<file path="src/rtl/dm_pkg.sv">
// dm_pkg: shared FSM state type and default geometry for the data memory controller.
package dm_pkg;
    localparam int DM_WIDTH = 32;
    localparam int DM_DEPTH = 32;
    typedef enum logic [1:0] {IDLE, ACCESS, RESP} state_t;
endpackage

</file>
<file path="src/rtl/dm_array.sv">
// dm_array: word storage with one synchronous byte-lane write port and one combinational read port.
module dm_array
    import dm_pkg::*;
#(
    parameter int WIDTH = DM_WIDTH,
    parameter int DEPTH = DM_DEPTH,
    localparam int LANES = WIDTH / 8,
    localparam int AW = $clog2(DEPTH)
) (
    input  logic             clk,
    input  logic [LANES-1:0] we,
    input  logic [AW-1:0]    waddr,
    input  logic [WIDTH-1:0] wdata,
    input  logic [AW-1:0]    raddr,
    output logic [WIDTH-1:0] rdata
);
    logic [WIDTH-1:0] mem [DEPTH];
    always_ff @(posedge clk)
        for (int i = 0; i < LANES; i++)
            if (we[i]) mem[waddr][i*8 +: 8] <= wdata[i*8 +: 8];
    assign rdata = mem[raddr];
endmodule

</file>
<file path="src/rtl/data_mem_ctrl.sv">
// data_mem_ctrl: single-outstanding request/response controller over dm_array.
// Define DM_BYTE_STRB_EN to honour reqStrb byte lanes on writes; otherwise writes update the full word.
module data_mem_ctrl
    import dm_pkg::*;
#(
    parameter int WIDTH = DM_WIDTH,
    parameter int DEPTH = DM_DEPTH
) (
    input  logic               clock,
    input  logic               resetN,
    input  logic               reqValid,
    output logic               reqReady,
    input  logic               reqWrite,
    input  logic [31:0]        reqAddr,
    input  logic [WIDTH-1:0]   reqData,
    input  logic [WIDTH/8-1:0] reqStrb,
    output logic               rspValid,
    input  logic               rspReady,
    output logic [WIDTH-1:0]   rspData,
    output logic               rspErr
);
    localparam int LANES = WIDTH / 8;
    localparam int OFF = $clog2(LANES);
    localparam int AW = $clog2(DEPTH);
    localparam logic [31:0] LIMIT = 32'(DEPTH * LANES);

    state_t state, next;
    logic wr, err;
    logic [31:0] addr;
    logic [WIDTH-1:0] data, rd;
    logic [LANES-1:0] lanes, we;
    logic [AW-1:0] idx;

    // Request fields are captured at acceptance so later bus changes cannot disturb the access.
    always_ff @(posedge clock)
        if (reqReady && reqValid) begin
            wr <= reqWrite;
            addr <= reqAddr;
            data <= reqData;
        end

`ifdef DM_BYTE_STRB_EN
    logic [LANES-1:0] strb;
    always_ff @(posedge clock)
        if (reqReady && reqValid) strb <= reqStrb;
    assign lanes = strb;
`else
    logic unused_strb;
    assign unused_strb = ^reqStrb;
    assign lanes = '1;
`endif

    assign err = addr >= LIMIT;
    assign idx = addr[OFF+AW-1:OFF];

    always_comb begin
        next = state;
        reqReady = state == IDLE;
        rspValid = state == RESP;
        we = '0;
        if (state == IDLE && reqValid) next = ACCESS;
        if (state == ACCESS) begin
            next = RESP;
            we = (wr && !err) ? lanes : '0;
        end
        if (state == RESP && rspReady) next = IDLE;
    end

    always_ff @(posedge clock or negedge resetN)
        if (!resetN) begin
            state <= IDLE;
            rspData <= '0;
            rspErr <= 1'b0;
        end else begin
            state <= next;
            if (state == ACCESS) begin
                rspData <= (wr || err) ? '0 : rd;
                rspErr <= err;
            end
        end

    dm_array #(.WIDTH(WIDTH), .DEPTH(DEPTH)) u_array (
        .clk  (clock),
        .we   (we),
        .waddr(idx),
        .wdata(data),
        .raddr(idx),
        .rdata(rd)
    );
endmodule

</file>
<file path="config.mk">
export PLATFORM = ihp-sg13g2
export DESIGN_NAME = data_mem_ctrl
export DESIGN_NICKNAME = d
export VERILOG_FILES = /design/src/rtl/dm_pkg.sv /design/src/rtl/dm_array.sv /design/src/rtl/data_mem_ctrl.sv
export SDC_FILE = /design/constraint.sdc
export NUM_CORES = 1
export LEC_CHECK = 0
export BUFFER_PORTS_ARGS = -buffer_cell sg13g2_buf_4
export CAP_MARGIN = 20
export CORE_UTILIZATION = 25
export DETAILED_ROUTE_END_ITERATION = 8
export MAX_ROUTING_LAYER = Metal4
export SYNTH_ARGS = -nofsm -noshare
export SYNTH_HDL_FRONTEND = slang
export SYNTH_SLANG_ARGS = --single-unit
</file>
<file path="constraint.sdc">
create_clock -name clock -period 1.78 [get_ports clock]
set_input_delay 0.089 -clock clock [delete_from_list [all_inputs] [get_ports clock]]
set_output_delay 0.089 -clock clock [all_outputs]
set_load 0.05 [all_outputs]
</file>
<file path="ihp-sg13g2_excerpts/config.mk">
# Excerpt of ihp-sg13g2/config.mk
# A value set with ?= is a default, which the design's own settings replace.
export DONT_USE_CELLS += \
sg13g2_lgcp_1 \
sg13g2_sighold \
sg13g2_slgcp_1 \
sg13g2_dfrbp_2
export CORE_MARGIN ?= 17.5
export PLACE_DENSITY ?= 0.65
export MIN_ROUTING_LAYER    ?= Metal2
export MAX_ROUTING_LAYER    ?= Metal5
</file>
<file path="ihp-sg13g2_excerpts/tech.lef">
# Excerpt of ihp-sg13g2/lef/sg13g2_tech.lef
LAYER Metal1
  TYPE ROUTING ;
  DIRECTION HORIZONTAL ;
  PITCH 0.42 ;
  WIDTH 0.16 ;
END Metal1
LAYER Metal2
  TYPE ROUTING ;
  DIRECTION VERTICAL ;
  PITCH 0.48 ;
  WIDTH 0.20 ;
END Metal2
LAYER Metal3
  TYPE ROUTING ;
  DIRECTION HORIZONTAL ;
  PITCH 0.42 ;
  WIDTH 0.20 ;
END Metal3
LAYER Metal4
  TYPE ROUTING ;
  DIRECTION VERTICAL ;
  PITCH 0.48 ;
  WIDTH 0.20 ;
END Metal4
LAYER Metal5
  TYPE ROUTING ;
  DIRECTION HORIZONTAL ;
  PITCH 0.42 ;
  WIDTH 0.20 ;
END Metal5
# Excerpt of ihp-sg13g2/lef/sg13g2_stdcell.lef
SITE CoreSite
  CLASS CORE ;
  SIZE 0.48 BY 3.78 ;
END CoreSite
</file>
<file path="ihp-sg13g2_excerpts/setRC.tcl">
# Excerpt of ihp-sg13g2/setRC.tcl
# kohm/um and pF/um, for estimates until the routed wires are extracted.
set_layer_rc -layer Metal2 -resistance 2.53519E-03 -capacitance 1.69121E-04
set_layer_rc -layer Metal3 -resistance 1.54329E-03 -capacitance 1.82832E-04
set_layer_rc -layer Metal4 -resistance 6.31424E-04 -capacitance 1.66454E-04
set_layer_rc -layer Metal5 -resistance 6.84051E-04 -capacitance 8.57431E-05
set_wire_rc -signal -resistance 2.07259E-03 -capacitance 1.73072E-04
set_wire_rc -clock -resistance 2.48603E-03 -capacitance 1.44812E-04
</file>
<file path="ihp-sg13g2_excerpts/cells.lib">
/* Excerpt of the cell library that the flow read, with its values unchanged. It holds, for a
   selection of cell families, the type with the most total area after synthesis (run 1). It also
   covers part of the worst setup path after synthesis (run 1). Delay tables are given for some arcs
   of that path, cut to the rows and columns near its slews and loads. Everything else is left out.
   */
/* ihp-sg13g2/lib/sg13g2_stdcell_typ_1p20V_25C.lib */
library (sg13g2_stdcell_typ_1p20V_25C) {
  delay_model : table_lookup;
  capacitive_load_unit (1,pf);
  leakage_power_unit : "1pW";
  time_unit : "1ns";
  voltage_unit : "1V";
  input_threshold_pct_fall : 50;
  input_threshold_pct_rise : 50;
  nom_temperature : 25;
  nom_voltage : 1.2;
  output_threshold_pct_fall : 50;
  output_threshold_pct_rise : 50;
  slew_lower_threshold_pct_fall : 20;
  slew_lower_threshold_pct_rise : 20;
  slew_upper_threshold_pct_fall : 80;
  slew_upper_threshold_pct_rise : 80;
  operating_conditions (sg13g2_stdcell_typ_1p20V_25C) {
    process : 1;
    temperature : 25;
    voltage : 1.2;
  }
  lu_table_template (TIMING_DELAY_7x7ds1) {
    variable_1 : input_net_transition;
    variable_2 : total_output_net_capacitance;
  }
  cell (sg13g2_a221oi_1) {
    area : 14.5152;
    cell_leakage_power : 157.856;
    pin (Y) {
      direction : "output";
      function : "!((A1*A2)+(B1*B2)+C1)";
    }
    pin (A1) {
      direction : "input";
      capacitance : 0.00296655;
    }
    pin (A2) {
      direction : "input";
      capacitance : 0.00300247;
    }
    pin (B1) {
      direction : "input";
      capacitance : 0.00292453;
    }
    pin (B2) {
      direction : "input";
      capacitance : 0.00302059;
    }
    pin (C1) {
      direction : "input";
      capacitance : 0.0028559;
    }
  }
  cell (sg13g2_buf_16) {
    area : 45.36;
    cell_leakage_power : 1385.39;
    pin (X) {
      direction : "output";
      function : "A";
    }
    pin (A) {
      direction : "input";
      capacitance : 0.0170499;
    }
  }
  cell (sg13g2_buf_4) {
    area : 14.5152;
    pin (X) {
      direction : "output";
      function : "A";
      timing () {
        related_pin : "A";
        timing_sense : positive_unate;
        timing_type : combinational;
        cell_fall (TIMING_DELAY_7x7ds1) {
          index_1 ("0.0186, 0.0966, 0.174");
          index_2 ("0.001, 0.0936, 0.156");
          values ( \
            "0.0624446, 0.126646, 0.162059", \
            "0.0998451, 0.165055, 0.200625", \
            "0.124525, 0.191821, 0.227359" \
          );
        }
      }
    }
    pin (A) {
      direction : "input";
      capacitance : 0.00370215;
    }
  }
  cell (sg13g2_dfrbpq_1) {
    area : 48.9888;
    cell_leakage_power : 510.516;
    pin (Q) {
      direction : "output";
      function : "IQ";
    }
    pin (CLK) {
      direction : "input";
      capacitance : 0.00276968;
    }
    pin (D) {
      direction : "input";
      capacitance : 0.00141962;
    }
    pin (RESET_B) {
      direction : "input";
      capacitance : 0.00508666;
    }
    ff (IQ,IQN) {
      clear : "RESET_B'";
      clocked_on : "CLK";
      next_state : "D";
    }
  }
  cell (sg13g2_mux2_1) {
    area : 18.144;
    cell_leakage_power : 246.339;
    pin (X) {
      direction : "output";
      function : "(!S*A0)+(S*A1)";
    }
    pin (A0) {
      direction : "input";
      capacitance : 0.00278055;
    }
    pin (A1) {
      direction : "input";
      capacitance : 0.00288461;
    }
    pin (S) {
      direction : "input";
      capacitance : 0.00505031;
    }
  }
  cell (sg13g2_nand2_2) {
    area : 10.8864;
    pin (Y) {
      direction : "output";
      function : "!(A*B)";
      timing () {
        related_pin : "B";
        timing_sense : negative_unate;
        timing_type : combinational;
        cell_fall (TIMING_DELAY_7x7ds1) {
          index_1 ("0.0186, 0.0966");
          index_2 ("0.001, 0.0468");
          values ( \
            "0.0335398, 0.133185", \
            "0.0573555, 0.170153" \
          );
        }
      }
    }
    pin (A) {
      direction : "input";
      capacitance : 0.00559162;
    }
    pin (B) {
      direction : "input";
      capacitance : 0.00571313;
    }
  }
  cell (sg13g2_nor4_2) {
    area : 21.7728;
    pin (Y) {
      direction : "output";
      function : "!(A+B+C+D)";
      timing () {
        related_pin : "B";
        timing_sense : negative_unate;
        timing_type : combinational;
        cell_rise (TIMING_DELAY_7x7ds1) {
          index_1 ("0.0186, 0.0966");
          index_2 ("0.001, 0.0468, 0.078");
          values ( \
            "0.106402, 0.381209, 0.565723", \
            "0.131772, 0.407908, 0.592791" \
          );
        }
      }
    }
    pin (A) {
      direction : "input";
      capacitance : 0.00575888;
    }
    pin (B) {
      direction : "input";
      capacitance : 0.00571716;
    }
    pin (C) {
      direction : "input";
      capacitance : 0.00567206;
    }
    pin (D) {
      direction : "input";
      capacitance : 0.00553397;
    }
  }
  cell (sg13g2_or4_1) {
    area : 14.5152;
    pin (X) {
      direction : "output";
      function : "(A+B+C+D)";
      timing () {
        related_pin : "A";
        timing_sense : positive_unate;
        timing_type : combinational;
        cell_fall (TIMING_DELAY_7x7ds1) {
          index_1 ("0.0186, 0.0966");
          index_2 ("0.001, 0.0234");
          values ( \
            "0.186325, 0.273292", \
            "0.21251, 0.299456" \
          );
        }
      }
    }
    pin (A) {
      direction : "input";
      capacitance : 0.00258785;
    }
    pin (B) {
      direction : "input";
      capacitance : 0.00249715;
    }
    pin (C) {
      direction : "input";
      capacitance : 0.00246439;
    }
    pin (D) {
      direction : "input";
      capacitance : 0.00238229;
    }
  }
}
</file>
The excerpt's cells in the synthesized netlist (run 1)

Cells by type:

| cell type        | count | area of all instances (sq um) |
|---|---|---|
| dfrbpq_1         | 1,127 | 55,210.4 |
| mux2_1           | 1,190 | 21,591.4 |
| buf_16           | 96    | 4,354.6 |
| a221oi_1         | 71    | 1,030.6 |
| nand2_2          | 33    | 359.3 |
| buf_4            | 13    | 188.7 |
| nor4_2           | 4     | 87.1 |
| or4_1            | 2     | 29.0 |
| other types (25) | 953   | 14,652.6 |
| all cells        | 3,489 | 97,503.5 |

Worst setup path after synthesis (run 1), arc by arc

Ideal clock, no wire load.

Path type: register to register
Launch clock arrival: 0.0000 ns

Arc by arc:

| cell type | timing arc | edge in and out | input slew (ns) | fanout | load (pF) | arc delay (ns) | arrival at the output (ns) |
|---|---|---|---|---|---|---|---|
| dfrbpq_1  | CLK->Q     | rise->fall      | 0.0000          | 2      | 0.0054    | 0.1561         | 0.1561 |
| or4_1     | A->X       | fall->fall      | 0.0272          | 1      | 0.0024    | 0.1947         | 0.3508 |
| or4_1     | C->X       | fall->fall      | 0.0402          | 1      | 0.0036    | 0.1832         | 0.5340 |
| buf_4     | A->X       | fall->fall      | 0.0438          | 6      | 0.0289    | 0.0940         | 0.6280 |
| nor4_2    | B->Y       | fall->rise      | 0.0374          | 1      | 0.0087    | 0.1588         | 0.7868 |
| buf_8     | A->X       | rise->rise      | 0.1370          | 8      | 0.0476    | 0.1253         | 0.9122 |
| nand2_2   | B->Y       | rise->fall      | 0.0418          | 1      | 0.0084    | 0.0574         | 0.9696 |
| buf_8     | A->X       | fall->fall      | 0.0648          | 5      | 0.0603    | 0.1061         | 1.0757 |
| buf_16    | A->X       | fall->fall      | 0.0391          | 10     | 0.0500    | 0.0816         | 1.1573 |
| mux2_1    | S->X       | fall->rise      | 0.0259          | 1      | 0.0014    | 0.1200         | 1.2773 |

Arrival: 1.2773 ns
Required time: 1.6622 ns
Slack: 0.3849 ns

==> impl_metrics.ini, run 1 <==
[critical_path]
cp_data_required_time_ns = 2.10
path_cells = or4_1 -> or4_2 -> buf_8 -> nor4_2 -> buf_8 -> nand2_2 -> buf_1 -> buf_8 -> buf_4 -> mux2_1
cpPeakStageDelay_ns = 0.31
crit_path_end_kind = flip-flop
crit_path_max_fanout = 8
cp-start-kind = flip-flop
crit_type = flip-flop to flip-flop
worstPathArrival_ns = 2.05
cpMostUsedCell = buf_8
crit_slowest_cell = or4_2

[power_and_ir_drop]
ir_drop_v = 0.0213
p_leak_nw = 17500
finalPower_w = 0.0772
powerDensity_nw_per_um2 = 627

[placed_design]
hpwlAfterDp_microns = 151000
place_area_sq_um = 108000
io_buffers = 101
gp_congestion = 0.568

[timing]
fmax_ghz = 0.575
drv_fanout = 1
period_share_pct = 97.7
slew_headroom_pct = 84.2
finalHoldViolations = 0
skew_ns = 0.0285
worstMarginPinSlew_ns = 0.395
setup_viol = 0
period_minus_slack_ns = 1.74
rsz0062_at_grt = true
slew_viol_final = 0

[yosys]
netlist_area_sq_um = 97500
yosys_warnings = 1
synth.distinct_cells = 33
postSynthAreaPerCell_sq_um = 27.9
ys_ff_latch = 1127
synth_seq_area_share_pct = 56.6
syn_inst = 3489

[routing]
drc = 0
drt-initial-drc-count = 1374
routed_wl_microns = 199000
drtPass1Iterations = 5
wire_per_inst_microns = 37.3
via_count = 31800
ant_nets = 0
vias_per_cell = 5.97

[floorplanning]
ios = 108
start_util_pct = 25.2
die_h_microns = 660
num_rows = 164
die_width_microns = 660
die-area_sq_um = 435000
core-area_sq_um = 387000
nWellTaps = 0

[finish]
fill_cells = 23800
final_common_cell = mux2_1
nNetsFinal = 5384
drive_gt1_share_pct = 14.3
syn_to_final_growth_pct = 26.3
mostFrequentLayoutCells = mux2_1 (1190), dfrbpq_1 (1126), tiehi (1092)
finalInstanceArea_sq_um = 123000
diodes = 0

[outcome]
violations = fanout limit
status = finished with violations

[grt]
first_global_vias = 34200
grt_max_degree = 17
grt_antenna_before_repair = 1
grt_pass1_wl_microns = 284000
overflow = 0
gr-usage-all-layers_pct = 7.88

[cts]
cts-root-buf = buf_16
path_clk_slew_ns = 0.02
clock_latency_ns = 0.44
cts.path.max_buffers = 4
clock_sinks = 1127
htreeDepth = 5
tritoncts = done
cts_buffers = 190

[min_path]
min_path_type = primary input to flip-flop

[flow_run]
max_cap_viol_count = 0
## synthesized netlist by cell type
| cell type | count | share of area (%) |
|---|---|---|
| a21o_1 | 1 | 0.013 |
| a21oi_1 | 31 | 0.29 |
| a221oi_1 | 71 | 1.1 |
| a22oi_1 | 62 | 0.69 |
| and2_1 | 11 | 0.10 |
| and3_1 | 10 | 0.13 |
| and4_1 | 23 | 0.34 |
| buf_1 | 177 | 1.3 |
| buf_16 | 96 | 4.5 |
| buf_2 | 80 | 0.74 |
| buf_4 | 13 | 0.19 |
| buf_8 | 40 | 0.97 |
| dfrbpq_1 | 1127 | 57 |
| inv_1 | 4 | 0.022 |
| mux2_1 | 1190 | 22 |
| mux4_1 | 194 | 7.6 |
| nand2_1 | 77 | 0.57 |
| nand2_2 | 33 | 0.37 |
| nand2b_1 | 61 | 0.57 |
| nand3_1 | 2 | 0.019 |
| nand3b_1 | 1 | 0.013 |
| nand4_1 | 1 | 0.011 |
| nor2_1 | 24 | 0.18 |
| nor2_2 | 6 | 0.067 |
| nor2b_1 | 29 | 0.27 |
| nor3_1 | 28 | 0.26 |
| nor3_2 | 2 | 0.033 |
| nor4_1 | 5 | 0.056 |
| nor4_2 | 4 | 0.089 |
| o21ai_1 | 57 | 0.53 |
| or2_1 | 26 | 0.24 |
| or4_1 | 2 | 0.030 |
| tiehi | 1 | 0.0074 |
## final timing paths
path	from	to	slack [ns]	cells past startpoint
max	addr[23]	u_array.mem[18][26]	0.04	10
min	reqValid	state[0]	0.19	5
max reg2reg	addr[23]	u_array.mem[18][26]	0.04	10
min reg2reg	u_array.mem[27][0]	u_array.mem[27][0]	0.31	1
max in group asynchronous	resetN	rspData[5]	1.06	3
min in group asynchronous	resetN	rspData[30]	0.36	2
## kinds of logic (layout without fill, tap and decap cells)
kind of cell | after synthesis | in the layout | share of synthesized area (%)
compound gates | 222 | 222 | 2.58
buf+inv | 410 | 1153 | 7.71
flops | 1127 | 1127 | 56.6
mux | 1384 | 1384 | 29.7
other cells | 1 | 1092 | 0.00744
simple gates | 345 | 345 | 3.35
## routing by layer
metal | track usage [%] | up-vias | routed length (microns)
Metal2 | 14.1 | 14900 | 110000
Metal1 | - | 16500 | -
Metal3 | 9.05 | 401 | 84400
Metal5 | - | - | 0
Metal4 | 0.254 | 0 | 4130
## power by group
group          switching, W  internal, W
Sequential         0.000859       0.0354
Combinational       0.00788      0.00839
Clock               0.00803       0.0166
## cell type report
class | count | area, sq um | area share (%)
Sequential cell | 1127 | 55200 | 44.8
Multi-Input combinational cell | 1951 | 34800 | 28.2
Timing Repair Buffer | 945 | 16000 | 13.0
Clock buffer | 203 | 9210 | 7.48
Tie cell | 1092 | 7930 | 6.44
Inverter | 4 | 21.8 | 0.0177
Clock inverter | 1 | 5.44 | 0.00442
## critical path, delay by kind of cell, from the launching register on
kind / cells / cell delay (ns)
AND/OR/NAND/NOR: 4 / 0.73
multiplexers: 1 / 0.14
buffers and inverters: 5 / 0.58
flip-flops: 1 / 0.18
## timing repair
item | 4_1_cts | 5_1_grt
endpoints found under the setup margin | 25 | 761
pin swaps | 2 | 7
hold endpoints to repair | 72 | 0
hold buffers | 67 | 0
resized for setup | 3 | 255
gates cloned | 0 | 0
setup buffers | 0 | 138
## through the flow
| stage | hold slack, ns | util [%] | setup WS (ns) | std cells | setup TNS (ns) |
|---|---|---|---|---|---|
| finish | 0.190 | 31.8 | 0.0418 | 5323 | 0 |
| global route | 0.0364 | 31.8 | -0.110 | 5323 | -30.92 |
| CTS | 0.0722 | 30.6 | 0.00239 | 5189 | 0 |
| detailed placement | 0.284 | 27.9 | -0.256 | 4918 | -1.06 |
| global placement | 0.284 | 27.9 | -0.0910 | 4917 | -0.751 |
| floorplan | 0.186 | - | 0.385 | 4580 | 0 |
## sequential cells by signal, indices dropped and copies added, names as in the netlist, named ones only
name,cells
rspErr,1
addr,30
data,32
rspData,32
u_array.mem,1024
wr,1
state,2
No activity file was read; power rests on OpenSTA's default activity.
==> run 2: changes to the inputs <==
--- a/config.mk
+++ b/config.mk
@@ -10,6 +10,7 @@
 export CORE_UTILIZATION = 25
 export DETAILED_ROUTE_END_ITERATION = 8
 export MAX_ROUTING_LAYER = Metal4
+export PLACE_DENSITY = 0.46
 export SYNTH_ARGS = -nofsm -noshare
 export SYNTH_HDL_FRONTEND = slang
 export SYNTH_SLANG_ARGS = --single-unit
==> run 2 against run 1 <==
  * Total power rose by 0.74%
  * Via count is 2.8% lower
  * Largest power group unchanged
  * Utilization is 0.089 points lower
  * The run still ends with fanout limit unresolved
  * Worst setup slack got worse by 0.0045 ns
  * Sequential power is essentially flat
  * Largest cell class unchanged
  * Fmax down 0.26%
  * Final area decreased by 0.28%
==> impl_metrics.ini, run 2 (synthesized netlist as in run 1, its figures left out) <==
[outcome]
status = finished with violations
violations = fanout limit

[routing]
ant_nets = 0
drtPass1Iterations = 4
drt-initial-drc-count = 1189
vias_per_cell = 5.86
routed_wl_microns = 217000
via_count = 30900
drc = 0
wire_per_inst_microns = 41.2

[finish]
syn_to_final_growth_pct = 25.9
finalInstanceArea_sq_um = 123000
multi_input_area_sq_um = 34900
fin_cells = 5265
regMostFlops = u_array.mem
fill_cells = 24100
drive_gt1_share_pct = 14.7
seq_area_sq_um = 55200
final_common_cell = mux2_1
utilization_pct = 31.7
nNetsFinal = 5325
largest_registers = u_array.mem (1024), data (32), rspData (32)
mostFrequentLayoutCells = mux2_1 (1190), dfrbpq_1 (1127), tiehi (1092)
largest_reg_flops = 1024

[placed_design]
gp_congestion = 0.568
place_area_sq_um = 109000
hpwlAfterDp_microns = 165000
io_buffers = 101
post-place-cells = 4930

[timing]
rsz0062_at_grt = true
finalHoldViolations = 0
worstMarginPinSlew_ns = 0.376
holdWs_ns = 0.0933
skew_ns = 0.0183
setup_viol = 0
period_share_pct = 97.9
fmax_ghz = 0.574
slew_headroom_pct = 85.0
drv_fanout = 1
slew_viol_final = 0
period_minus_slack_ns = 1.74

[floorplanning]
die_width_microns = 660
start_util_pct = 25.2
core-area_sq_um = 387000
nWellTaps = 0
die_h_microns = 660
ios = 108
die-area_sq_um = 435000
num_rows = 164

[cts]
cts_buffers = 190
clock_latency_ns = 0.44
cts-root-buf = buf_16
htreeDepth = 5
path_clk_slew_ns = 0.03
clock_sinks = 1127
tritoncts = done
cts.path.max_buffers = 4

[critical_path]
reg2reg_depth = 10
crit_path_end_kind = flip-flop
crit_path_max_fanout = 8
crit_type = flip-flop to flip-flop
crit_slowest_cell = or4_2
path_cells = or4_1 -> or4_2 -> buf_8 -> nor4_2 -> buf_8 -> nand2_2 -> buf_8 -> buf_8 -> buf_16 -> mux2_1
cpPeakStageDelay_ns = 0.33
worstPathArrival_ns = 2.06
cpMostUsedCell = buf_8
cp-start-kind = flip-flop
cp_data_required_time_ns = 2.10

[flow_run]
max_cap_viol_count = 0

[min_path]
whs_path_depth = 4
min_path_type = primary input to flip-flop

[grt]
first_global_vias = 34500
grt_antenna_before_repair = 1
overflow = 0
grt_max_degree = 17
gr-usage-all-layers_pct = 8.73
grt_pass1_wl_microns = 304000

[power_and_ir_drop]
ir_drop_v = 0.00892
powerDensity_nw_per_um2 = 633
p_leak_nw = 17500
==> run 2: cell count changes in the layout (fill, tap and decap cells not counted), sizes merged <==
cell       before   now
antennanp       0     1
buf          1081  1022
==> run 2: final timing paths <==
path | start | to | slack [ns]
max | addr[23] | u_array.mem[23][14] | 0.04
min | reqValid | flip-flop | 0.09
max reg2reg | addr[23] | u_array.mem[23][14] | 0.04
min reg2reg | addr[21] | addr[21] | 0.31
max in group asynchronous | resetN | state[1] | 1.03
min in group asynchronous | resetN | rspData[14] | 0.46
==> run 2: timing repair <==
action	4_1_cts	5_1_grt
resized for setup	41	238
hold buffers	67	0
setup buffers	14	52
endpoints found under the hold margin	71	0
pin swaps	14	24
setup endpoints to repair	1056	970
==> run 2: critical path: cells and delay by family (launching register included) <==
family	cells	cell delay [ns]
multiplexers	1	0.12
AND/OR/NAND/NOR	4	0.78
buffers and inverters	5	0.54
flip-flops	1	0.17
==> run 2: layer usage <==
layer | GRT usage (%) | vias up | wire length (microns)
Metal1 | - | 16300 | -
Metal2 | 15.0 | 14300 | 116000
Metal3 | 10.7 | 187 | 99000
Metal4 | 0.0216 | 0 | 1620
Metal5 | - | - | 0
==> run 2: layout make-up <==
class,instances,share of cell area (%)
sequential,1127,45.0
inverter,4,0.0177
timing repair buffer,886,12.6
clock buffer,203,7.50
clock inverter,1,0.00443
multi-input combinational,1951,28.4
antenna,1,0.00443
tie,1092,6.45
==> run 2: metrics by stage <==
stage | total power [W] | setup TNS (ns) | setup slack, ns
final | 0.0777 | 0 | 0.0372
after global routing | 0.0806 | -28.38 | -0.110
after CTS | 0.0784 | -0.154 | -0.0315
after detailed placement | 0.0533 | -253.32 | -0.331
after global placement | 0.0533 | -243.35 | -0.373
after floorplan | 0.0473 | 0 | 0.385
==> run 2: power by group <==
| group | internal [W] | switching, W |
|---|---|---|
| combinational | 0.00840 | 0.00813 |
| clock | 0.0166 | 0.00829 |
| sequential | 0.0354 | 0.000912 |
==> run 3: changes to the inputs <==
--- a/config.mk
+++ b/config.mk
@@ -7,6 +7,7 @@
 export LEC_CHECK = 0
 export BUFFER_PORTS_ARGS = -buffer_cell sg13g2_buf_4
 export CAP_MARGIN = 20
+export CORE_MARGIN = 30
 export CORE_UTILIZATION = 25
 export DETAILED_ROUTE_END_ITERATION = 8
 export MAX_ROUTING_LAYER = Metal4
==> run 3 against run 2 <==
  * The flow still finishes with violations (fanout limit)
  * Die area rose by 7.7%
  * First-iteration DRC count rose by 0.59%
  * Global-route usage fell by 0.77 points
  * Total power rose by 0.19%
  * Non-clock buffer count rose by 77
  * Largest power group unchanged
==> impl_metrics.ini, run 3 (synthesized netlist as in run 1, its figures left out) <==
[placed_design]
preCtsSetupSlack_ns = -0.236
gp_congestion = 0.571
io_buffers = 101
hpwlAfterDp_microns = 163000

[routing]
drtPass1Iterations = 4
wire_per_inst_microns = 40.0
drt-initial-drc-count = 1196
drc = 0
ant_nets = 0
via_count = 31100
vias_per_cell = 5.82
routed_wl_microns = 214000

[timing]
period_share_pct = 98.7
setup_slack_ns = 0.0234
slew_viol_final = 0
rsz0062_at_grt = true
finalHoldViolations = 0
period_minus_slack_ns = 1.76
slew_headroom_pct = 85.4
fmax_ghz = 0.569
skew_ns = 0.0286
worstMarginPinSlew_ns = 0.366
drv_fanout = 1
setup_viol = 0

[floorplanning]
nWellTaps = 0
die-area_sq_um = 469000
core-area_sq_um = 389000
ios = 108
start_util_pct = 25.1
die_width_microns = 685
die_h_microns = 685
num_rows = 165

[grt]
grt_antenna_before_repair = 2
grt_pass1_wl_microns = 302000
overflow = 0
gr-usage-all-layers_pct = 7.96
first_global_vias = 34800
grt_max_degree = 17

[cts]
path_clk_slew_ns = 0.02
tritoncts = done
clock_sinks = 1127
clock_latency_ns = 0.45
cts_buffers = 190
cts.path.max_buffers = 4
htreeDepth = 5
cts-root-buf = buf_16

[finish]
fill_cells = 24400
drive_gt1_share_pct = 14.2
syn_to_final_growth_pct = 25.6
final_common_cell = mux2_1
largest_registers = u_array.mem (1024), data (32), rspData (32)
utilization_pct = 31.5
mostFrequentLayoutCells = mux2_1 (1190), dfrbpq_1 (1126), tiehi (1092)
largest_reg_flops = 1024
nNetsFinal = 5402
regMostFlops = u_array.mem

[flow_run]
max_cap_viol_count = 0

[critical_path]
crit_path_max_fanout = 8
crit_path_end_kind = flip-flop
cp_data_required_time_ns = 2.10
reg2reg_slack_ns = 0.02
cp-start-kind = flip-flop
worstPathArrival_ns = 2.08
crit_type = flip-flop to flip-flop

[outcome]
status = finished with violations
violations = fanout limit

[power_and_ir_drop]
p_leak_nw = 17600
ir_drop_v = 0.0110
finalPower_w = 0.0779
powerDensity_nw_per_um2 = 636

[min_path]
min_path_type = primary input to flip-flop
-- run 3: routing by layer --
layer	global-route usage [%]	routed length [microns]
Metal4	0.00607	994
Metal5	-	0
Metal2	13.9	117000
Metal3	9.57	95600
-- run 3: critical path: stages, from the launching register on --
cell and delay (ns):
dfrbpq_1 0.17, or4_1 0.21, or4_1 0.21, buf_8 0.10, buf_1 0.08, buf_8 0.08
nor4_2 0.11, buf_8 0.14, nand2_2 0.13, buf_4 0.16, buf_4 0.11, mux2_1 0.14
-- run 3: worst paths after layout --
| path | startpoint | endpoint | cells past startpoint |
|---|---|---|---|
| worst max-delay path | addr[23] | u_array.mem[27][29] | 11 |
| worst min-delay path | reqData[28] | data[28] | 3 |
| worst max register to register | addr[23] | u_array.mem[27][29] | 11 |
| worst min register to register | rspData[4] | rspData[4] | 2 |
| max in group asynchronous | resetN | rspData[22] | 4 |
| min in group asynchronous | resetN | rspData[4] | 2 |
-- run 3: final cells by class --
| class | count | area (sq um) | area share (%) |
|---|---|---|---|
| repair buffers | 963 | 15300 | 12.5 |
| clock buffers | 203 | 9210 | 7.52 |
| multi-input cells | 1951 | 34800 | 28.4 |
| flip-flops and latches | 1127 | 55200 | 45.1 |
| clock inverters | 1 | 5.44 | 0.00444 |
| diodes | 1 | 5.44 | 0.00444 |
| tie cells | 1092 | 7930 | 6.47 |
| inverters | 4 | 21.8 | 0.0178 |
-- run 3: where the power goes --
group	switching, W	total [W]	internal, W
Combinational	0.00814	0.0167	0.00851
Sequential	0.000920	0.0363	0.0354
Clock	0.00830	0.0249	0.0166
-- run 3: what timing repair did --
item | CTS | global route
cloned | 0 | 0
setup buffers | 6 | 82
gates resized for setup | 8 | 169
endpoints found under the hold margin | 73 | 0
hold buffers | 69 | 0
pin swaps | 6 | 4
endpoints found under the setup margin | 1056 | 605
-- run 3: through the flow --
step | cells | setup TNS [ns] | cell area, sq um | hold slack, ns
after floorplan | 4580 | 0 | 105000 | 0.186
after global placement | 4982 | -180.07 | 109000 | 0.284
after detailed placement | 4983 | -167.50 | 109000 | 0.284
after CTS | 5262 | 0 | 120000 | 0.0438
after global routing | 5341 | -40.94 | 122000 | 0.0467
final | 5342 | 0 | 122000 | 0.221
